The PDK used here is IHP SG13G2 with a modified .lib file: the timing, capacitance and power values were changed, while the .lef, .gds and wire RC files are unchanged. All results below are for the modified .lib, and differ from what the original PDK gives.

<file path="src/rtl/puf_request_arbiter.sv">
// puf_request_arbiter
// Shares one ring-oscillator PUF wrapper between N_REQ requesters. A
// round-robin pick grants one owner, latches its challenge, clears the
// wrapper's response handler, lets the oscillators settle with enable low,
// runs the wrapper until it reports valid or a timeout expires, and returns
// the response to the owner as a one-cycle pulse.
module puf_request_arbiter #(
    parameter int N_REQ          = 2,
    parameter int SETTLE_CYCLES  = 4,
    parameter int TIMEOUT_CYCLES = 50000
) (
    input  logic                 clk,
    input  logic                 reset,
    input  logic [N_REQ-1:0]     req,
    input  logic [8*N_REQ-1:0]   req_challenge,
    output logic [N_REQ-1:0]     grant,
    output logic [N_REQ-1:0]     rsp_valid,
    output logic [7:0]           rsp_data,
    output logic                 rsp_timeout,
    output logic                 busy,
    output logic [7:0]           puf_challenge,
    output logic                 puf_enable,
    output logic                 puf_reset,
    input  logic [7:0]           puf_response,
    input  logic                 puf_valid
);

    localparam int PTR_W = (N_REQ > 1) ? $clog2(N_REQ) : 1;
    localparam int SET_W = (SETTLE_CYCLES > 1) ? $clog2(SETTLE_CYCLES) : 1;
    localparam int RUN_W = $clog2(TIMEOUT_CYCLES + 1);

    localparam logic [PTR_W-1:0] PTR_LAST    = PTR_W'(N_REQ - 1);
    localparam logic [SET_W-1:0] SETTLE_LAST = SET_W'(SETTLE_CYCLES - 1);
    localparam logic [RUN_W-1:0] RUN_LAST    = RUN_W'(TIMEOUT_CYCLES - 1);
    localparam logic [N_REQ-1:0] ONE_HOT_0   = {{(N_REQ-1){1'b0}}, 1'b1};

    localparam logic [2:0] S_IDLE   = 3'd0;
    localparam logic [2:0] S_CLEAR  = 3'd1;
    localparam logic [2:0] S_SETTLE = 3'd2;
    localparam logic [2:0] S_RUN    = 3'd3;
    localparam logic [2:0] S_DONE   = 3'd4;

    // Round-robin search: first set request strictly after ptr, wrapping.
    // Scanning from the farthest candidate down lets the nearest one win.
    // Result is {found, index}.
    function automatic logic [PTR_W:0] rr_pick(
        input logic [N_REQ-1:0] r,
        input logic [PTR_W-1:0] ptr
    );
        logic [PTR_W:0] res;
        int             idx;
        res = '0;
        for (int i = N_REQ; i >= 1; i--) begin
            idx = (int'(ptr) + i) % N_REQ;
            if (r[PTR_W'(idx)]) begin
                res = {1'b1, PTR_W'(idx)};
            end
        end
        return res;
    endfunction

    logic [2:0]       state_q, state_d;
    logic [PTR_W-1:0] rr_ptr_q, rr_ptr_d;
    logic [SET_W-1:0] settle_cnt_q, settle_cnt_d;
    logic [RUN_W-1:0] run_cnt_q, run_cnt_d;
    logic [N_REQ-1:0] grant_q, grant_d;
    logic [N_REQ-1:0] rsp_valid_q, rsp_valid_d;
    logic [7:0]       rsp_data_q, rsp_data_d;
    logic             rsp_timeout_q, rsp_timeout_d;
    logic             busy_q, busy_d;
    logic [7:0]       puf_challenge_q, puf_challenge_d;
    logic             puf_enable_q, puf_enable_d;
    logic             puf_reset_q, puf_reset_d;

    logic [PTR_W:0]   pick_s;
    logic             pick_found_s;
    logic [PTR_W-1:0] pick_idx_s;

    assign pick_s       = rr_pick(req, rr_ptr_q);
    assign pick_found_s = pick_s[PTR_W];
    assign pick_idx_s   = pick_s[PTR_W-1:0];

    // Next-state and next-output logic for the transaction sequencer.
    always_comb begin
        state_d         = state_q;
        rr_ptr_d        = rr_ptr_q;
        settle_cnt_d    = settle_cnt_q;
        run_cnt_d       = run_cnt_q;
        grant_d         = grant_q;
        rsp_valid_d     = '0;
        rsp_data_d      = rsp_data_q;
        rsp_timeout_d   = rsp_timeout_q;
        busy_d          = busy_q;
        puf_challenge_d = puf_challenge_q;
        puf_enable_d    = puf_enable_q;
        puf_reset_d     = puf_reset_q;

        case (state_q)
            S_IDLE: begin
                if (pick_found_s) begin
                    grant_d         = ONE_HOT_0 << pick_idx_s;
                    puf_challenge_d = req_challenge[{pick_idx_s, 3'b000} +: 8];
                    rr_ptr_d        = pick_idx_s;
                    puf_reset_d     = 1'b1;
                    busy_d          = 1'b1;
                    state_d         = S_CLEAR;
                end else begin
                    state_d = S_IDLE;
                end
            end

            S_CLEAR: begin
                puf_reset_d  = 1'b0;
                settle_cnt_d = '0;
                state_d      = S_SETTLE;
            end

            S_SETTLE: begin
                if (settle_cnt_q == SETTLE_LAST) begin
                    puf_enable_d = 1'b1;
                    run_cnt_d    = '0;
                    state_d      = S_RUN;
                end else begin
                    settle_cnt_d = settle_cnt_q + SET_W'(1);
                end
            end

            S_RUN: begin
                // A response on the final allowed cycle still counts as a
                // response, so the valid check comes before the timeout.
                if (puf_valid) begin
                    rsp_data_d    = puf_response;
                    rsp_timeout_d = 1'b0;
                    rsp_valid_d   = grant_q;
                    puf_enable_d  = 1'b0;
                    state_d       = S_DONE;
                end else if (run_cnt_q == RUN_LAST) begin
                    rsp_data_d    = 8'h00;
                    rsp_timeout_d = 1'b1;
                    rsp_valid_d   = grant_q;
                    puf_enable_d  = 1'b0;
                    state_d       = S_DONE;
                end else begin
                    run_cnt_d = run_cnt_q + RUN_W'(1);
                end
            end

            S_DONE: begin
                grant_d = '0;
                busy_d  = 1'b0;
                state_d = S_IDLE;
            end

            default: begin
                grant_d      = '0;
                busy_d       = 1'b0;
                puf_enable_d = 1'b0;
                puf_reset_d  = 1'b0;
                state_d      = S_IDLE;
            end
        endcase
    end

    // State and output registers; reset drops the wrapper enable at once.
    always_ff @(posedge clk or negedge reset) begin
        if (!reset) begin
            state_q         <= S_IDLE;
            rr_ptr_q        <= PTR_LAST;
            settle_cnt_q    <= '0;
            run_cnt_q       <= '0;
            grant_q         <= '0;
            rsp_valid_q     <= '0;
            rsp_data_q      <= 8'h00;
            rsp_timeout_q   <= 1'b0;
            busy_q          <= 1'b0;
            puf_challenge_q <= 8'h00;
            puf_enable_q    <= 1'b0;
            puf_reset_q     <= 1'b0;
        end else begin
            state_q         <= state_d;
            rr_ptr_q        <= rr_ptr_d;
            settle_cnt_q    <= settle_cnt_d;
            run_cnt_q       <= run_cnt_d;
            grant_q         <= grant_d;
            rsp_valid_q     <= rsp_valid_d;
            rsp_data_q      <= rsp_data_d;
            rsp_timeout_q   <= rsp_timeout_d;
            busy_q          <= busy_d;
            puf_challenge_q <= puf_challenge_d;
            puf_enable_q    <= puf_enable_d;
            puf_reset_q     <= puf_reset_d;
        end
    end

    assign grant         = grant_q;
    assign rsp_valid     = rsp_valid_q;
    assign rsp_data      = rsp_data_q;
    assign rsp_timeout   = rsp_timeout_q;
    assign busy          = busy_q;
    assign puf_challenge = puf_challenge_q;
    assign puf_enable    = puf_enable_q;
    assign puf_reset     = puf_reset_q;

endmodule

</file>
<file path="config.mk">
export PLATFORM = ihp-sg13g2
export DESIGN_NAME = puf_request_arbiter
export DESIGN_NICKNAME = d
export VERILOG_FILES = /design/src/rtl/puf_request_arbiter.sv
export SDC_FILE = /design/constraint.sdc
export NUM_CORES = 1
export LEC_CHECK = 0
export ABC_AREA = 1
export BUFFER_PORTS_ARGS = -buffer_cell sg13g2_buf_2
export CAP_MARGIN = 20
export CELL_PAD_IN_SITES_DETAIL_PLACEMENT = 1
export CELL_PAD_IN_SITES_GLOBAL_PLACEMENT = 1
export CORE_UTILIZATION = 45
export DETAILED_ROUTE_END_ITERATION = 6
export LIB_FILES = /design/modified/sg13g2_stdcell_typ_1p20V_25C.lib
export PLACE_DENSITY = 0.95
export SLEW_MARGIN = 40
export SYNTH_ARGS = -nofsm -noshare
export SYNTH_HDL_FRONTEND = slang
export SYNTH_SLANG_ARGS = --single-unit
export TNS_END_PERCENT = 5
</file>
<file path="constraint.sdc">
create_clock -name clk -period 2.03 [get_ports clk]
set_clock_uncertainty 0.2 [all_clocks]
set_input_delay 0.203 -clock clk [delete_from_list [all_inputs] [get_ports clk]]
set_output_delay 0.203 -clock clk [all_outputs]
set_load 0.005 [all_outputs]
</file>
<file path="ihp-sg13g2_excerpts/config.mk">
# Excerpt of ihp-sg13g2/config.mk
# A value set with ?= is a default, which the design's own settings replace.
export DONT_USE_CELLS += \
sg13g2_lgcp_1 \
sg13g2_sighold \
sg13g2_slgcp_1 \
sg13g2_dfrbp_2
export IO_PLACER_V ?= Metal2
export IO_PLACER_H ?= Metal3
export CORE_MARGIN ?= 17.5
export PLACE_DENSITY ?= 0.65
export MIN_ROUTING_LAYER    ?= Metal2
export MAX_ROUTING_LAYER    ?= Metal5
</file>
<file path="ihp-sg13g2_excerpts/tech.lef">
# Excerpt of ihp-sg13g2/lef/sg13g2_tech.lef
LAYER Metal2
  TYPE ROUTING ;
  DIRECTION VERTICAL ;
  PITCH 0.48 ;
  WIDTH 0.20 ;
END Metal2
LAYER Metal3
  TYPE ROUTING ;
  DIRECTION HORIZONTAL ;
  PITCH 0.42 ;
  WIDTH 0.20 ;
END Metal3
LAYER Metal4
  TYPE ROUTING ;
  DIRECTION VERTICAL ;
  PITCH 0.48 ;
  WIDTH 0.20 ;
END Metal4
LAYER Metal5
  TYPE ROUTING ;
  DIRECTION HORIZONTAL ;
  PITCH 0.42 ;
  WIDTH 0.20 ;
END Metal5
# Excerpt of ihp-sg13g2/lef/sg13g2_stdcell.lef
SITE CoreSite
  CLASS CORE ;
  SIZE 0.48 BY 3.78 ;
END CoreSite
</file>
<file path="ihp-sg13g2_excerpts/setRC.tcl">
# Excerpt of ihp-sg13g2/setRC.tcl
# Resistance in kohm and capacitance in pF, per um of wire. Final timing uses extracted values instead.
set_layer_rc -layer Metal2 -resistance 2.53519E-03 -capacitance 1.69121E-04
set_layer_rc -layer Metal3 -resistance 1.54329E-03 -capacitance 1.82832E-04
set_layer_rc -layer Metal4 -resistance 6.31424E-04 -capacitance 1.66454E-04
set_layer_rc -layer Metal5 -resistance 6.84051E-04 -capacitance 8.57431E-05
set_wire_rc -signal -resistance 2.07259E-03 -capacitance 1.73072E-04
set_wire_rc -clock -resistance 2.48603E-03 -capacitance 1.44812E-04
</file>
<file path="ihp-sg13g2_excerpts/modified/cells.lib">
/* modified .lib (not the original values) */
/* An excerpt, not the whole library; the values are the modified ones that the flow read. Cells:
   for some kinds of gate, the type with the most instances after synthesis (run 1). Some cells of
   the worst setup path after layout (run 1) are included. Delay tables are given for some arcs of
   that path, cut to the rows and columns near its slews and loads. Where several tables fit an
   arc's edges, the slowest sets its delay; tables that set no delay on this path are left out. The
   other tables are samples, cut to their first index points. Everything else is left out. */
/* /design/modified/sg13g2_stdcell_typ_1p20V_25C.lib (modified) */
library (sg13g2_stdcell_typ_1p20V_25C) {
  delay_model : table_lookup;
  capacitive_load_unit (1,pf);
  leakage_power_unit : "1pW";
  time_unit : "1ns";
  voltage_unit : "1V";
  input_threshold_pct_fall : 50;
  input_threshold_pct_rise : 50;
  nom_voltage : 1.2;
  output_threshold_pct_fall : 50;
  output_threshold_pct_rise : 50;
  slew_lower_threshold_pct_fall : 20;
  slew_lower_threshold_pct_rise : 20;
  slew_upper_threshold_pct_fall : 80;
  slew_upper_threshold_pct_rise : 80;
  power_lut_template (POWER_7x7ds1) {
    variable_1 : input_transition_time;
    variable_2 : total_output_net_capacitance;
  }
  lu_table_template (TIMING_DELAY_7x7ds1) {
    variable_1 : input_net_transition;
    variable_2 : total_output_net_capacitance;
  }
  power_lut_template (passive_POWER_7x1ds1) {
    variable_1 : input_transition_time;
  }
  cell (sg13g2_a21oi_1) {
    area : 9.072;
    cell_leakage_power : 162.557;
    pin (Y) {
      direction : "output";
      function : "!((A1*A2)+B1)";
    }
    pin (A1) {
      direction : "input";
      capacitance : 0.0039181;
    }
    pin (A2) {
      direction : "input";
      capacitance : 0.00396434;
    }
    pin (B1) {
      direction : "input";
      capacitance : 0.00374178;
    }
  }
  cell (sg13g2_a21oi_2) {
    area : 14.5152;
    pin (Y) {
      direction : "output";
      function : "!((A1*A2)+B1)";
      timing () {
        related_pin : "B1";
        timing_sense : negative_unate;
        timing_type : combinational;
        when : "(A1 * !A2)";
        cell_rise (TIMING_DELAY_7x7ds1) {
          index_1 ("0.0186, 0.0966, 0.174");
          index_2 ("0.001, 0.0468");
          values ( \
            "0.0293454, 0.129355", \
            "0.0482196, 0.155077", \
            "0.0592533, 0.179825" \
          );
        }
      }
    }
    pin (A1) {
      direction : "input";
      capacitance : 0.00755695;
    }
    pin (A2) {
      direction : "input";
      capacitance : 0.00790436;
    }
    pin (B1) {
      direction : "input";
      capacitance : 0.00733214;
    }
  }
  cell (sg13g2_and3_1) {
    area : 12.7008;
    cell_leakage_power : 217.06;
    pin (X) {
      direction : "output";
      function : "(A*B*C)";
      timing () {
        related_pin : "A";
        timing_sense : positive_unate;
        timing_type : combinational;
        cell_rise (TIMING_DELAY_7x7ds1) {
          index_1 ("0.0186, 0.0966, 0.174");
          index_2 ("0.001, 0.0234");
          values ( \
            "0.0746173, 0.137372", \
            "0.101011, 0.164189", \
            "0.120225, 0.184677" \
          );
        }
      }
    }
    pin (A) {
      direction : "input";
      capacitance : 0.00266251;
    }
    pin (B) {
      direction : "input";
      capacitance : 0.00264013;
    }
    pin (C) {
      direction : "input";
      capacitance : 0.0026486;
    }
  }
  cell (sg13g2_buf_1) {
    area : 7.2576;
    pin (X) {
      direction : "output";
      function : "A";
      timing () {
        related_pin : "A";
        timing_sense : positive_unate;
        timing_type : combinational;
        cell_rise (TIMING_DELAY_7x7ds1) {
          index_1 ("0.0186, 0.0966, 0.174");
          index_2 ("0.039, 0.0648, 0.108");
          values ( \
            "0.13188, 0.19158, 0.291304", \
            "0.160086, 0.219693, 0.31957", \
            "0.177905, 0.237612, 0.337355" \
          );
        }
      }
    }
    pin (A) {
      direction : "input";
      capacitance : 0.00221812;
    }
  }
  cell (sg13g2_buf_8) {
    area : 23.5872;
    cell_leakage_power : 858.936;
    pin (X) {
      direction : "output";
      function : "A";
    }
    pin (A) {
      direction : "input";
      capacitance : 0.00839446;
    }
  }
  cell (sg13g2_dfrbpq_1) {
    area : 48.9888;
    cell_leakage_power : 505.411;
    pin (Q) {
      direction : "output";
      function : "IQ";
      timing () {
        related_pin : "CLK";
        timing_sense : non_unate;
        timing_type : rising_edge;
        cell_rise (TIMING_DELAY_7x7ds1) {
          index_1 ("0.0186, 0.0966");
          index_2 ("0.001, 0.0234, 0.039, 0.0648");
          values ( \
            "0.123486, 0.175029, 0.209249, 0.266026", \
            "0.153168, 0.205165, 0.239476, 0.29597" \
          );
        }
      }
    }
    pin (CLK) {
      direction : "input";
      capacitance : 0.00315744;
      internal_power () {
        rise_power (passive_POWER_7x1ds1) {
          index_1 ("0.0186, 0.0966, 0.174");
          values ( \
            "0.00994212, 0.00959445, 0.00961821" \
          );
        }
      }
    }
    pin (D) {
      direction : "input";
      capacitance : 0.00161837;
    }
    pin (RESET_B) {
      direction : "input";
      capacitance : 0.00579879;
    }
    ff (IQ,IQN) {
      clear : "RESET_B'";
      clocked_on : "CLK";
      next_state : "D";
    }
  }
  cell (sg13g2_inv_1) {
    area : 5.4432;
    cell_leakage_power : 91.3546;
    pin (Y) {
      direction : "output";
      function : "!(A)";
      timing () {
        related_pin : "A";
        timing_sense : negative_unate;
        timing_type : combinational;
        cell_rise (TIMING_DELAY_7x7ds1) {
          index_1 ("0.0186, 0.0966");
          index_2 ("0.001, 0.0234");
          values ( \
            "0.0193308, 0.0798031", \
            "0.0374434, 0.119736" \
          );
        }
      }
      internal_power () {
        related_pin : "A";
        rise_power (POWER_7x7ds1) {
          index_1 ("0.0186, 0.0966, 0.174");
          index_2 ("0.001, 0.0234");
          values ( \
            "0.0013058, 0.00167918", \
            "0.00130541, 0.00147133", \
            "0.0014632, 0.00142343" \
          );
        }
      }
    }
    pin (A) {
      direction : "input";
      capacitance : 0.0029248;
    }
  }
  cell (sg13g2_inv_4) {
    area : 10.8864;
    pin (Y) {
      direction : "output";
      function : "!(A)";
      timing () {
        related_pin : "A";
        timing_sense : negative_unate;
        timing_type : combinational;
        cell_rise (TIMING_DELAY_7x7ds1) {
          index_1 ("0.0186, 0.0966");
          index_2 ("0.001, 0.0936");
          values ( \
            "0.0157074, 0.079345", \
            "0.029202, 0.119215" \
          );
        }
      }
    }
    pin (A) {
      direction : "input";
      capacitance : 0.0114455;
    }
  }
  cell (sg13g2_nand2_1) {
    area : 7.2576;
    cell_leakage_power : 135.68;
    pin (Y) {
      direction : "output";
      function : "!(A*B)";
      timing () {
        related_pin : "A";
        timing_sense : negative_unate;
        timing_type : combinational;
        cell_rise (TIMING_DELAY_7x7ds1) {
          index_1 ("0.0186, 0.0966");
          index_2 ("0.001, 0.0234, 0.039");
          values ( \
            "0.0256713, 0.0981521, 0.147008", \
            "0.0493873, 0.14635, 0.196949" \
          );
        }
      }
    }
    pin (A) {
      direction : "input";
      capacitance : 0.00314566;
    }
    pin (B) {
      direction : "input";
      capacitance : 0.00324615;
    }
  }
  cell (sg13g2_nor2_1) {
    area : 7.2576;
    cell_leakage_power : 131.019;
    pin (Y) {
      direction : "output";
      function : "!(A+B)";
      timing () {
        related_pin : "B";
        timing_sense : negative_unate;
        timing_type : combinational;
        cell_fall (TIMING_DELAY_7x7ds1) {
          index_1 ("0.0186, 0.0966, 0.174, 0.3294");
          index_2 ("0.001, 0.0234, 0.039");
          values ( \
            "0.0146989, 0.0494062, 0.0725014", \
            "0.0289417, 0.0802533, 0.105318", \
            "0.0365442, 0.103285, 0.132786", \
            "0.0461424, 0.137725, 0.175745" \
          );
        }
      }
      internal_power () {
        related_pin : "B";
        rise_power (POWER_7x7ds1) {
          index_1 ("0.0186, 0.0966, 0.174");
          index_2 ("0.001, 0.0234");
          values ( \
            "0.00188939, 0.00224278", \
            "0.00181883, 0.00202853", \
            "0.00194916, 0.00200982" \
          );
        }
      }
    }
    pin (A) {
      direction : "input";
      capacitance : 0.00386166;
    }
    pin (B) {
      direction : "input";
      capacitance : 0.00370721;
    }
  }
  cell (sg13g2_o21ai_1) {
    area : 9.072;
    cell_leakage_power : 214.022;
    pin (Y) {
      direction : "output";
      function : "!((A1+A2)*B1)";
      timing () {
        related_pin : "A1";
        timing_sense : negative_unate;
        timing_type : combinational;
        cell_rise (TIMING_DELAY_7x7ds1) {
          index_1 ("0.0186, 0.0966, 0.174");
          index_2 ("0.001, 0.0234, 0.039");
          values ( \
            "0.0648363, 0.216918, 0.321054", \
            "0.0924879, 0.248351, 0.352762", \
            "0.110467, 0.275252, 0.380045" \
          );
        }
      }
    }
    pin (A1) {
      direction : "input";
      capacitance : 0.00411329;
    }
    pin (A2) {
      direction : "input";
      capacitance : 0.00407553;
    }
    pin (B1) {
      direction : "input";
      capacitance : 0.00391575;
    }
  }
}
</file>
The following results are with the modified .lib, not the original.
# Word level (Yosys, flattened, before mapping)
# Index checks and enable logic that the tools add are counted.
# classes
addsub,4
magnitude_cmp,2
n_eq_ne,12
shift,2
muxes,33
bitwise_logic,3
reduce_logical,15
# op_table
op,n
two-way mux 16 bit,3
one-hot mux 16 bit (2 select lines),1
adder 16 x 1 -> 16 bit (second input constant),1
equality test 16 bit (second input constant),1
two-way mux 8 bit,2
indexed part select 16 x 5 -> 8 bit,1
two-way mux 2 bit,7
one-hot mux 3 bit (4 select lines),1
AND reduction 2 bit,6
two-way mux 1 bit,11
inequality test 2 bit (second input constant),5
two-way mux 3 bit,3
OR reduction 3 bit,3
one-hot mux 2 bit (2 select lines),2
equality test 3 x 2 -> 1 bit (second input constant),2
< comparator 1 x 3 -> 1 bit (second input constant),2
nonzero test 2 bit,3
one-hot mux 1 bit (2 select lines),2
AND reduction 4 bit,1
equality test 3 x 1 -> 1 bit (second input constant),1
equality test 3 bit (second input constant),1
zero test 3 bit,1
inequality test 3 bit (second input constant),1
NOT 1 bit,3
6 further kinds,7
# word_totals
register_bits,46
in_bits,29
out_inout_bits,24
elab_cells,83

# Longest topological paths before layout
# Gate-level depths: netlist (run 1).
# logic_depth
word_depth,9
ltp_mapped,17
mapped_depth_nobuf,17

# Worst setup path after synthesis (run 1)
# No wires, ideal clock.
# synth_timing
path_type,flip-flop to flip-flop
from,register run_cnt_q[5]
to,register run_cnt_q[14]
setup_time_ns,0.092
arrival_ns,0.853
required_time_ns,1.738
path_slack_ns,0.885
stages_incl_launch_ff,10
n_path_buf,0
cell_sequence,dfrbpq_1 -> nand2_1 -> nor2_1 -> nand3_1 -> nor4_2 -> nand3_1 -> nor2_1 -> nor2_1 -> a21oi_1 -> inv_1
# synth_via
elab_chain_len,4
# synth_lines
element,line_no,text
start: declaration,65,"logic [RUN_W-1:0] run_cnt_q, run_cnt_d;"
start signal: assignment,183,run_cnt_q <= run_cnt_d;
adder 16 x 1 -> 16 bit,144,run_cnt_d = run_cnt_q + RUN_W'(1);
two-way mux 16 bit,137,end else if (run_cnt_q == RUN_LAST) begin
two-way mux 16 bit,131,if (puf_valid) begin
one-hot mux 16 bit (2 select lines),98,case (state_q)
# Several ways; a longest one is shown, not always the timed one. The select of a mux whose other input is x is not followed.
# A chain may end at the register's enable or synchronous reset.

# Final worst setup path (run 1)
# layout_timing
from,register state_q[1]
to,register run_cnt_q[9]
# layout_via
elab_chain_len,3
# layout_lines
element,line_no,text
start: declaration,62,"logic [2:0] state_q, state_d;"
start signal: assignment,180,state_q <= state_d;
equality test 3 x 2 -> 1 bit,98,
inequality test 2 bit (no source line) / nonzero test 2 bit (equally long branches),n/a,
AND reduction 4 bit (no source line),n/a,
# Several ways; a longest one is shown, not always the timed one.

# The excerpt's cells in the synthesized netlist (run 1)
# synth_cells_by_type
cell_type,n,area_um2
inv_1,62,337.5
dfrbpq_1,46,2253.5
nor2_1,34,246.8
a21oi_1,19,172.4
nand2_1,13,94.3
o21ai_1,6,54.4
buf_8,2,47.2
buf_1,2,14.5
a21oi_2,1,14.5
and3_1,1,12.7
inv_4,1,10.9
other types (14),62,667.4
total,249,3926.0

# Cell delays on the worst setup path of the routed design (run 1)
# Loads are pin plus wire capacitance. Wire resistance can move a delay away from a plain table lookup.
# layout_launch
path_type,flip-flop to flip-flop
launch_clk_at_ns,0.1905
# layout_arcs
cell_type,arc,edge_in_out,wire_delay_in_ns,in_slew_ns,output_load_pF,arc_delay_ns
dfrbpq_1,CLK->Q,rise->rise,0.0000,0.0453,0.0262,0.1909
inv_2,A->Y,rise->fall,0.0010,0.0886,0.0136,0.0512
nor2_2,B->Y,fall->rise,0.0002,0.0355,0.0175,0.0588
inv_1,A->Y,rise->fall,0.0003,0.0608,0.0128,0.0614
nor2_1,B->Y,fall->rise,0.0001,0.0493,0.0221,0.1163
inv_2,A->Y,rise->fall,0.0004,0.1319,0.0186,0.0699
a21oi_2,B1->Y,fall->rise,0.0001,0.0504,0.0356,0.1145
nor2_1,B->Y,rise->fall,0.0003,0.1236,0.0054,0.0427
inv_1,A->Y,fall->rise,0.0000,0.0282,0.0190,0.0721
nor2_2,A->Y,rise->fall,0.0005,0.0790,0.0350,0.0653
inv_4,A->Y,fall->rise,0.0009,0.0598,0.0452,0.0593
buf_1,A->X,rise->rise,0.0008,0.0554,0.0508,0.1722
nor2_1,B->Y,rise->fall,0.0006,0.1756,0.0209,0.0961
a21oi_1,A1->Y,fall->rise,0.0002,0.0746,0.0069,0.0739
nor2_1,B->Y,rise->fall,0.0001,0.0613,0.0038,0.0280
nand2_1,A->Y,fall->rise,0.0000,0.0224,0.0044,0.0380
inv_1,A->Y,rise->fall,0.0000,0.0483,0.0033,0.0318
# layout_path_end
arrival_ns,1.5385
required_time_ns,1.9278
path_slack_ns,0.3893

The following results are with the modified .lib, not the original.
==> out/summary.txt, run 1 <==
status: complete, no violations
DRC: 0
syn avg cell area: 15.8 µm²
clock tree buffer depth: 2
number of port buffers: 51
GPL Wtd Cong: 0.481
Top Layer Used: Metal5
worst slack at placement: 0.569 ns
end point of the critical path: run_cnt_q[9]
worst slew pin tran: 0.230 ns
drt pass-1 iters: 4
fin crit period: 1.64 ns
max-slew violation count: 0
max-fanout violation count: 0
Static Leak: 362 nW
share of cells above drive strength 1: 0.210
Peak Freq: 610 MHz
total global routing overflow: 0
initial antenna violation count: 0
HPWL after detailed placement: 6.30 mm
Syn Inst Count: 249
Yosys reg bits: 46
diode count: 0
Worst Path Class, Setup: reg -> reg
Clock Latency Late Sink: 0.19 ns
biggest area consumer among synthesized cells: dfrbpq_1
CTS Sinks: 46
Metal2 WL: 6.46 mm
Num CTS Buffers: 9
cell row count: 24
routed via count: 2155
Worst Setup Start Kind: flip-flop
Reg2Reg Launch Point: state_q[1]
reg-to-reg endpoint: run_cnt_q[9]
largest cells by area after synthesis: dfrbpq_1, inv_1, nor2_1, a21oi_1, nor2b_1
chip height: 128 µm
DR WL Metal3: 3.39 mm
TAP cells: 0
Critical Path AT: 1.54 ns
clk slew on worst S/H paths: 0.05 ns
min-delay src: req[0]
total detailed-routing wirelength: 10.4 mm
r2r setup slk: 0.39 ns
XOR/XNOR Fraction of Synth Area: 0
first-pass GRT wire length: 15.7 mm
Die ar.: 0.0165 mm²
Nets: 376
post-CTS sizing: 0
Synth cell types: 25
Power Total: 3.05 mW
Max VDD drop: 4.77 mV
Final WS setup: 0.389 ns
ANT nets after route: 0
RSZ-0062 raised after global routing: no
Post-Synthesis Net Count: 278
Via density: 6.21
Tcrit/Tclk final: 0.808
wire per inst: 30.0 µm
Metal4 Routed Length: 540 µm
Starting Density: 0.465
largest net degree at the start of global routing: 9
vias in the first global route: 2218
layout filler cell count: 572
Seq/Total Area, Yosys: 0.574
hold depth: 3
design area: 0.00501 mm²
Max Fanout on Critical Path: 8
H-tree depth: 3
final hold vios: 0
post-synthesis compound-gate area fraction: 0.123
max cap viols: 0
Root Driver: buf_4
HP Class: in -> reg
hold_ws: 0.0410 ns
CTS tree: done
combinational family with the most area after synthesis: simple AND/OR/NAND/NOR gates
mux contribution to synthesized area: 0
pwr dens: 609 mW/mm²
r2r worst-path depth: 16
Chip Width: 128 µm
Worst Setup SP: state_q[1]
initial drt markers: 138
# IOs: 53
Max-Slew Margin vs Limit: 0.908
crit end category: flip-flop
post-synth top area share: 0.574
Post-Syn Area: 0.00393 mm²
simple-gate area share of the yosys netlist: 0.195
endpoints failing setup: 0
setup TNS: 0 ns
Cell Area, Placed: 0.00443 mm²
Core ar.: 0.00845 mm²
synth-to-layout area growth: 27.7%
Global Route Usage Sum: 0.0891
worst path required time: 1.93 ns
Synth Warn #: 1
-- timing repair --
action,CTS,global route
hold buffers,26,0
setup buffers,0,0
setup endpoints to repair,0,0
hold endpoints to repair,20,0
-- synth_stat cells --
cell type,instances
inv_1,62
dfrbpq_1,46
nor2_1,34
a21oi_1,19
nor2b_1,18
nand2_1,13
a221oi_1,9
a22oi_1,9
nor3_1,6
o21ai_1,6
nand3_1,4
nor2_2,4
nor4_1,4
buf_1,2
buf_8,2
inv_2,2
a21o_1,1
a21oi_2,1
and3_1,1
inv_4,1
nand2_2,1
nand2b_1,1
nand3b_1,1
nor3_2,1
nor4_2,1
-- logic make-up (layout without fill, tap and decap cells) --
kind of cell	after synthesis	after routing
buffers and inverters	69	167
DFF	46	46
and+or+nand+nor	89	89
AOI/OAI and AO/OA	45	45
-- placed cells by master, fill, tap and decap left out, drive strengths merged --
cell type	instances
nor3	7
inv	65
o21ai	6
a21o	1
and3	1
nand3b	1
nand3	4
nor4	5
a22oi	9
nor2	38
dlygate4sd3	26
nand2	14
nor2b	18
buf	76
dfrbpq	46
a221oi	9
a21oi	20
nand2b	1
-- worst max-delay path: stages (launching register included) --
cell	delay, ns
dfrbpq_1	0.19
inv_2	0.05
nor2_2	0.06
inv_1	0.06
nor2_1	0.12
inv_2	0.07
a21oi_2	0.11
nor2_1	0.04
inv_1	0.07
nor2_2	0.07
inv_4	0.06
buf_1	0.17
nor2_1	0.10
a21oi_1	0.07
nor2_1	0.03
nand2_1	0.04
inv_1	0.03
-- area by class of cell --
cell class,instances,area (µm²),area share
Clock buffer,11,160,0.0318
Inverter,65,363,0.0724
Multi-Input combinational cell,134,1250,0.249
Sequential cell,46,2250,0.450
Timing Repair Buffer,91,989,0.197
-- power by group --
group,internal [mW],switching [mW]
registers,1.45,0.131
clock network,0.202,0.235
logic,0.427,0.610
total,2.07,0.976
-- layer usage --
layer	up-vias	track usage
Metal1	1020	-
Metal3	78	0.102
Metal4	4	0.00693
Metal2	1053	0.270
Metal5	-	0
-- flip-flops by register name, indices dropped and copies added (netlist names) --
signal and flops:
rr_ptr_q 1, rsp_valid 2, rsp_data 8, puf_enable 1, state_q 3, busy 1
puf_challenge 8, rsp_timeout 1, run_cnt_q 16, settle_cnt_q 2, grant 2, puf_reset 1
-- worst min path at each step --
stage	end	slack, ns
after floorplan	rsp_valid[0]	0.01
after global placement	rsp_valid[0]	0.02
after detailed placement	rsp_valid[0]	0.02
after CTS	rsp_valid[1]	0.03
after global routing	busy	0.04
final	busy	0.04
-- metrics by stage --
| stage | util | cells |
|---|---|---|
| 2_1_floorplan | - | 249 |
| 3_3_place_gp | 0.524 | 310 |
| 3_5_place_dp | 0.524 | 310 |
| 4_1_cts | 0.593 | 347 |
| 5_1_grt | 0.593 | 347 |
| 6_report | 0.593 | 347 |
Note: power is estimated with default switching activity, not from simulation.
==> inputs of run 2 (changes only) <==
CORE_UTILIZATION = 42   (was 45)
PLACE_DENSITY = 0.92   (was 0.95)
clock period = 1.55 ns   (was 2.03 ns; I/O delays follow)
The following results are with the modified .lib, not the original.
==> out/summary.txt, run 2 (same netlist as run 1, synthesis figures left out) <==
Tcrit/Tclk final: 0.955 (was 0.808)
max reg flops: 16 (unchanged)
CTS Sinks: 46 (unchanged)
Pint: 2.78 mW (was 2.07 mW)
sequential share of power: 0.507 (was 0.517)
Worst Path Class, Setup: reg -> reg (unchanged)
Die ar.: 0.0173 mm² (was 0.0165 mm²)
CP max stage delay: 0.35 ns (was 0.19 ns)
Switch Pwr: 1.28 mW (was 0.976 mW)
drt pass-1 iters: 4 (unchanged)
Power Total: 4.05 mW (was 3.05 mW)
Worst Setup Start Kind: flip-flop (unchanged)
initial drt markers: 215 (was 138)
cell row count: 25 (was 24)
Clock Latency Late Sink: 0.19 ns (about the same)
HP Class: reg -> reg (was in -> reg)
initial antenna violation count: 0 (unchanged)
synth-to-layout area growth: 30.1% (was 27.7%)
max-fanout violation count: 0 (unchanged)
design area: 0.00511 mm² (was 0.00501 mm²)
Nets: 384 (was 376)
status: complete, no violations (unchanged)
routed via count: 2122 (was 2155)
H-tree depth: 3 (unchanged)
Cell Area, Placed: 0.00444 mm² (was 0.00443 mm²)
ANT nets after route: 0 (unchanged)
share of cells above drive strength 1: 0.225 (was 0.210)
Reg area: 0.00225 mm² (unchanged)
Peak Freq: 676 MHz (was 610 MHz)
Comb power frac: 0.353 (was 0.340)
Metal4 Routed Length: 474 µm (was 540 µm)
clk slew on worst S/H paths: 0.04 ns (was 0.05 ns)
worst-path cell chain: nor2_1 -> nand2_2 -> inv_2 -> buf_2 -> nor2b_1 -> a221oi_1 -> dlygate4sd3_1 -> inv_1 (was inv_2 -> nor2_2 -> inv_1 -> nor2_1 -> inv_2 -> a21oi_2 -> nor2_1 -> inv_1 -> nor2_2 -> inv_4 -> buf_1 -> nor2_1 -> a21oi_1 -> nor2_1 -> nand2_1 -> inv_1)
Max VDD drop: 5.72 mV (was 4.77 mV)
Top Family by Delay on Critical Path: buffers and inverters (unchanged)
Core ar.: 0.00907 mm² (was 0.00845 mm²)
Critical Path AT: 1.38 ns (was 1.54 ns)
max cap viols: 0 (unchanged)
CTS tree: done (unchanged)
worst path required time: 1.45 ns (was 1.93 ns)
Starting Density: 0.433 (was 0.465)
fin crit period: 1.48 ns (was 1.64 ns)
DR WL Metal3: 3.36 mm (was 3.39 mm)
# IOs: 53 (unchanged)
Static Leak: 418 nW (was 362 nW)
Metal2 WL: 6.37 mm (was 6.46 mm)
crit end category: flip-flop (unchanged)
Most flops, register: run_cnt_q (unchanged)
Max-Slew Margin vs Limit: 0.914 (was 0.908)
largest net degree at the start of global routing: 9 (unchanged)
total global routing overflow: 0 (unchanged)
most frequent cells in the layout: inv_1, buf_2, dfrbpq_1 (unchanged)
HPWL after detailed placement: 6.11 mm (was 6.30 mm)
Via density: 5.98 (was 6.21)
worst slack at placement: 0.199 ns (was 0.569 ns)
DRC: 0 (unchanged)
chip height: 132 µm (was 128 µm)
first-pass GRT wire length: 15.2 mm (was 15.7 mm)
Clock power frac: 0.140 (was 0.143)
total detailed-routing wirelength: 10.2 mm (was 10.4 mm)
commonest non-fill, non-tap cell in the layout: inv_1 (unchanged)
max-slew violation count: 0 (unchanged)
Chip Width: 132 µm (was 128 µm)
vias in the first global route: 2137 (was 2218)
wire per inst: 28.7 µm (was 30.0 µm)
worst slew pin tran: 0.215 ns (was 0.230 ns)
diode count: 0 (unchanged)
slowest stage cell, crit path: dlygate4sd3_1 (was dfrbpq_1)
Root Driver: buf_4 (unchanged)
fin cells: 355 (was 347)
fin util: 0.563 (was 0.593)
Inst Count DP: 311 (was 310)
area of the multi-input gates: 0.00126 mm² (was 0.00125 mm²)
number of port buffers: 51 (unchanged)
TAP cells: 0 (unchanged)
pwr dens: 794 mW/mm² (was 609 mW/mm²)
layout filler cell count: 629 (was 572)
GPL Wtd Cong: 0.480 (was 0.481)
Global Route Usage Sum: 0.0813 (was 0.0891)
Final WS setup: 0.0699 ns (was 0.389 ns)
final hold vios: 0 (unchanged)
Num CTS Buffers: 9 (unchanged)
endpoints failing setup: 0 (unchanged)
sw frac: 0.315 (was 0.320)
clock tree buffer depth: 2 (unchanged)
Max Fanout on Critical Path: 7 (was 8)
WP buf/inv: 4 (was 7)
==> run 2: cell count changes in the layout (fill, tap and decap cells not counted) <==
cell and delta:
nor2b_1 -1, nor2_2 +1, inv_2 +2, buf_1 +4, nand2_2 +1, nand2_1 -1, buf_2 +2, nor2b_2 +1
inv_1 -2, nor2_1 -1, dlygate4sd3_1 +2
==> run 2: layer usage <==
metal	vias up	global-route usage	share of wire
Metal4	0	0.00408	0.046
Metal3	55	0.0917	0.33
Metal5	-	0	0
Metal2	1026	0.252	0.62
Metal1	1041	-	-
==> run 2: worst register-to-register path, stage by stage, from the launching register on <==
cell	delay, ns
dfrbpq_1	0.19
nor2_1	0.12
nand2_2	0.15
inv_2	0.11
buf_2	0.12
nor2b_1	0.04
a221oi_1	0.10
dlygate4sd3_1	0.35
inv_1	0.03
==> run 2: path summary, 6_finish.rpt <==
check | endpoint | slack [ns] | depth (start not counted) | from
hold reg to reg | rsp_valid[1] | 0.04 | 1 | grant[1]
min in group asynchronous | busy | 0.26 | 2 | reset
max in group asynchronous | settle_cnt_q[0] | 0.45 | 4 | reset
setup reg to reg | puf_challenge[4] | 0.07 | 8 | state_q[0]
hold / removal | rsp_valid[1] | 0.04 | 1 | grant[1]
setup / recovery | puf_challenge[4] | 0.07 | 8 | state_q[0]
==> run 2: power by group through the flow <==
stage,combinational (mW),clock [mW],sequential [mW]
2_1_floorplan,0.718,0,2.04
3_3_place_gp,1.04,0,2.03
3_5_place_dp,1.09,0,2.05
4_1_cts,1.29,0.556,2.04
5_1_grt,1.57,0.621,2.08
6_report,1.43,0.566,2.06
==> run 2: final cells by class <==
cell class | count | share of cell area
inverters | 65 | 0.0718
flip-flops and latches | 46 | 0.441
repair buffers | 99 | 0.209
multi-input cells | 134 | 0.247
clock buffers | 11 | 0.0313
==> run 2: timing repair <==
action                                  4_1_cts  5_1_grt
setup buffers                                 0        5
hold buffers                                 28        0
endpoints found under the setup margin        0       20
hold endpoints to repair                     22        0
gates resized for setup                       0        7
==> run 2: stage by stage <==
stage / setup TNS [ns] / hold slack, ns
after global placement: 0 / 0.0205
after CTS: 0 / 0.0340
after floorplan: 0 / 0.00998
after detailed placement: 0 / 0.0243
final: 0 / 0.0390
after global routing: -0.0109 / 0.0477
==> inputs of run 3 (changes only) <==
CORE_MARGIN = 20   (was default)
The following results are with the modified .lib, not the original.
==> out/summary.txt, run 3 (same netlist as run 1, synthesis figures left out) <==
RSZ-0062 raised after global routing: no
share of cells above drive strength 1: 0.215 (was 0.225)
Reg2Reg Launch Point: state_q[1] (was state_q[0])
Post-CTS Setup Bufs: 0 (unchanged)
Metal2 WL: 5.96 mm (was 6.37 mm)
Core ar.: 0.00875 mm² (was 0.00907 mm²)
routed via count: 2064 (was 2122)
commonest non-fill, non-tap cell in the layout: inv_1 (unchanged)
fin util: 0.576 (was 0.563)
Starting Density: 0.449 (was 0.433)
ANT nets after route: 0 (unchanged)
slowest stage cell, crit path: dfrbpq_1 (was dlygate4sd3_1)
pwr dens: 779 mW/mm² (was 794 mW/mm²)
Comb power frac: 0.336 (was 0.353)
endpoints failing setup: 0 (unchanged)
Clock Latency Late Sink: 0.20 ns (was 0.19 ns)
sequential share of power: 0.521 (was 0.507)
crit end category: flip-flop (unchanged)
Inst Count DP: 311 (unchanged)
initial drt markers: 166 (was 215)
total global routing overflow: 0 (unchanged)
CTS Sinks: 46 (unchanged)
HP Class: reg -> reg (unchanged)
r2r setup slk: 0.11 ns (was 0.07 ns)
GPL Wtd Cong: 0.469 (was 0.480)
Critical Path AT: 1.34 ns (was 1.38 ns)
drt pass-1 iters: 4 (unchanged)
Tcrit/Tclk final: 0.928 (was 0.955)
number of port buffers: 51 (unchanged)
TAP cells: 0 (unchanged)
Switch Pwr: 1.21 mW (was 1.28 mW)
first-pass GRT wire length: 14.9 mm (was 15.2 mm)
min-delay src: grant[1] (unchanged)
GR Util Metal4: 0.00179 (was 0.00408)
Root Driver: buf_4 (unchanged)
Num CTS Buffers: 9 (unchanged)
max cap viols: 0 (unchanged)
fin crit period: 1.44 ns (was 1.48 ns)
Clock power frac: 0.143 (was 0.140)
Max-Slew Margin vs Limit: 0.900 (was 0.914)
fin cells: 349 (was 355)
max reg flops: 16 (unchanged)
Metal2 GRT Util: 0.220 (was 0.252)
routing usage on Metal3: 0.0901 (was 0.0917)
Worst Setup Start Kind: flip-flop (unchanged)
total detailed-routing wirelength: 9.79 mm (was 10.2 mm)
vias in the first global route: 2152 (was 2137)
HPWL after detailed placement: 6.38 mm (was 6.11 mm)
final hold vios: 0 (unchanged)
Via density: 5.91 (was 5.98)
diode count: 0 (unchanged)
DRC: 0 (unchanged)
chip height: 137 µm (was 132 µm)
worst slew pin tran: 0.252 ns (was 0.215 ns)
Metal4 Routed Length: 432 µm (was 474 µm)
Static Leak: 395 nW (was 418 nW)
max-slew violation count: 0 (unchanged)
initial antenna violation count: 0 (unchanged)
status: complete, no violations (unchanged)
clk slew on worst S/H paths: 0.04 ns (about the same)
Global Route Usage Sum: 0.0738 (was 0.0813)
Worst Path Class, Setup: reg -> reg (unchanged)
reg-to-reg endpoint: run_cnt_q[1] (was puf_challenge[4])
Die ar.: 0.0187 mm² (was 0.0173 mm²)
largest net degree at the start of global routing: 9 (unchanged)
cell row count: 24 (was 25)
layer with the highest usage: Metal2 (unchanged)
clock tree buffer depth: 2 (unchanged)
Max Fanout on Critical Path: 8 (was 7)
CP max stage delay: 0.18 ns (was 0.35 ns)
setup TNS: 0 ns (unchanged)
sw frac: 0.307 (was 0.315)
CTS tree: done (unchanged)
worst path required time: 1.45 ns (about the same)
r2r worst-path depth: 14 (was 8)
DR WL Metal3: 3.40 mm (was 3.36 mm)
worst-path cell chain: inv_2 -> nor2_2 -> inv_1 -> nor2_1 -> inv_2 -> a21oi_2 -> nor2_1 -> inv_1 -> nor2_2 -> inv_4 -> buf_1 -> nor2_1 -> o21ai_1 -> inv_1 (was nor2_1 -> nand2_2 -> inv_2 -> buf_2 -> nor2b_1 -> a221oi_1 -> dlygate4sd3_1 -> inv_1)
# IOs: 53 (unchanged)
Chip Width: 137 µm (was 132 µm)
wire per inst: 28.1 µm (was 28.7 µm)
max-fanout violation count: 0 (unchanged)
Nets: 378 (was 384)
Most flops, register: run_cnt_q (unchanged)
Max VDD drop: 8.22 mV (was 5.72 mV)
hold depth: 1 (unchanged)
Hold Path Sink: rsp_valid[1] (unchanged)
H-tree depth: 3 (unchanged)
Peak Freq: 695 MHz (was 676 MHz)
Pint: 2.72 mW (was 2.78 mW)
most frequent cells in the layout: inv_1, buf_2, dfrbpq_1 (unchanged)
synth-to-layout area growth: 28.4% (was 30.1%)
==> run 3: changes by cell type in the layout (fill, tap and decap cells not counted) <==
cell,delta
nor2b_2,-1
nor2b_1,+1
buf_1,-3
inv_1,+1
inv_2,-1
nor2_1,+1
nor2_2,-1
buf_2,-2
dlygate4sd3_1,-1
==> run 3: area by class of cell <==
type	instances	area, µm²
Inverter	65	365
Timing Repair Buffer	93	1010
Fill cell	605	3710
Multi-Input combinational cell	134	1250
Clock buffer	11	160
Sequential cell	46	2250
==> run 3: power by group through the flow <==
stage / Sequential [mW] / Clock, mW / Combinational [mW]
3_5_place_dp: 2.06 / 0 / 1.09
6_report: 2.05 / 0.561 / 1.32
3_3_place_gp: 2.04 / 0 / 1.04
2_1_floorplan: 2.04 / 0 / 0.718
4_1_cts: 2.04 / 0.561 / 1.27
5_1_grt: 2.07 / 0.612 / 1.46
==> run 3: worst max-delay path by stage <==
stage,from,endpoint,slack [ns],cells after the start
6_report,state_q[1],run_cnt_q[1],0.11,14
4_1_cts,state_q[0],puf_challenge[6],0.07,8
5_1_grt,state_q[1],run_cnt_q[1],0.01,14
3_5_place_dp,state_q[2],run_cnt_q[1],0.17,13
3_3_place_gp,state_q[1],run_cnt_q[2],0.22,14
2_1_floorplan,run_cnt_q[5],run_cnt_q[14],0.40,9
==> run 3: critical path, delay by kind of cell (launching register included) <==
kind	cells	cell delay, ns
buffers and inverters	7	0.45
flip-flops	1	0.18
AND/OR/NAND/NOR	5	0.31
AO/OA/AOI/OAI	2	0.21
==> run 3: repair_timing <==
action,CTS,global route
endpoints found under the hold margin,21,0
hold buffers,27,0
resized for setup,0,2
endpoints found under the setup margin,0,5
==> run 3: metrics by stage <==
step           hold slack (ns)  setup slack (ns)  cell area [µm²]  total power [mW]
2_1_floorplan          0.00998             0.405             3930              2.75
3_3_place_gp            0.0203             0.220             4440              3.08
3_5_place_dp            0.0170             0.169             4440              3.15
4_1_cts                 0.0256            0.0684             5040              3.87
5_1_grt                 0.0305            0.0108             5040              4.15
6_report                0.0215             0.112             5040              3.93
==> run 3: per-layer routing <==
| layer | vias up | share of wire |
|---|---|---|
| Metal1 | 1028 | - |
| Metal2 | 976 | 0.61 |
| Metal3 | 60 | 0.35 |
| Metal4 | 0 | 0.044 |
| Metal5 | - | 0 |
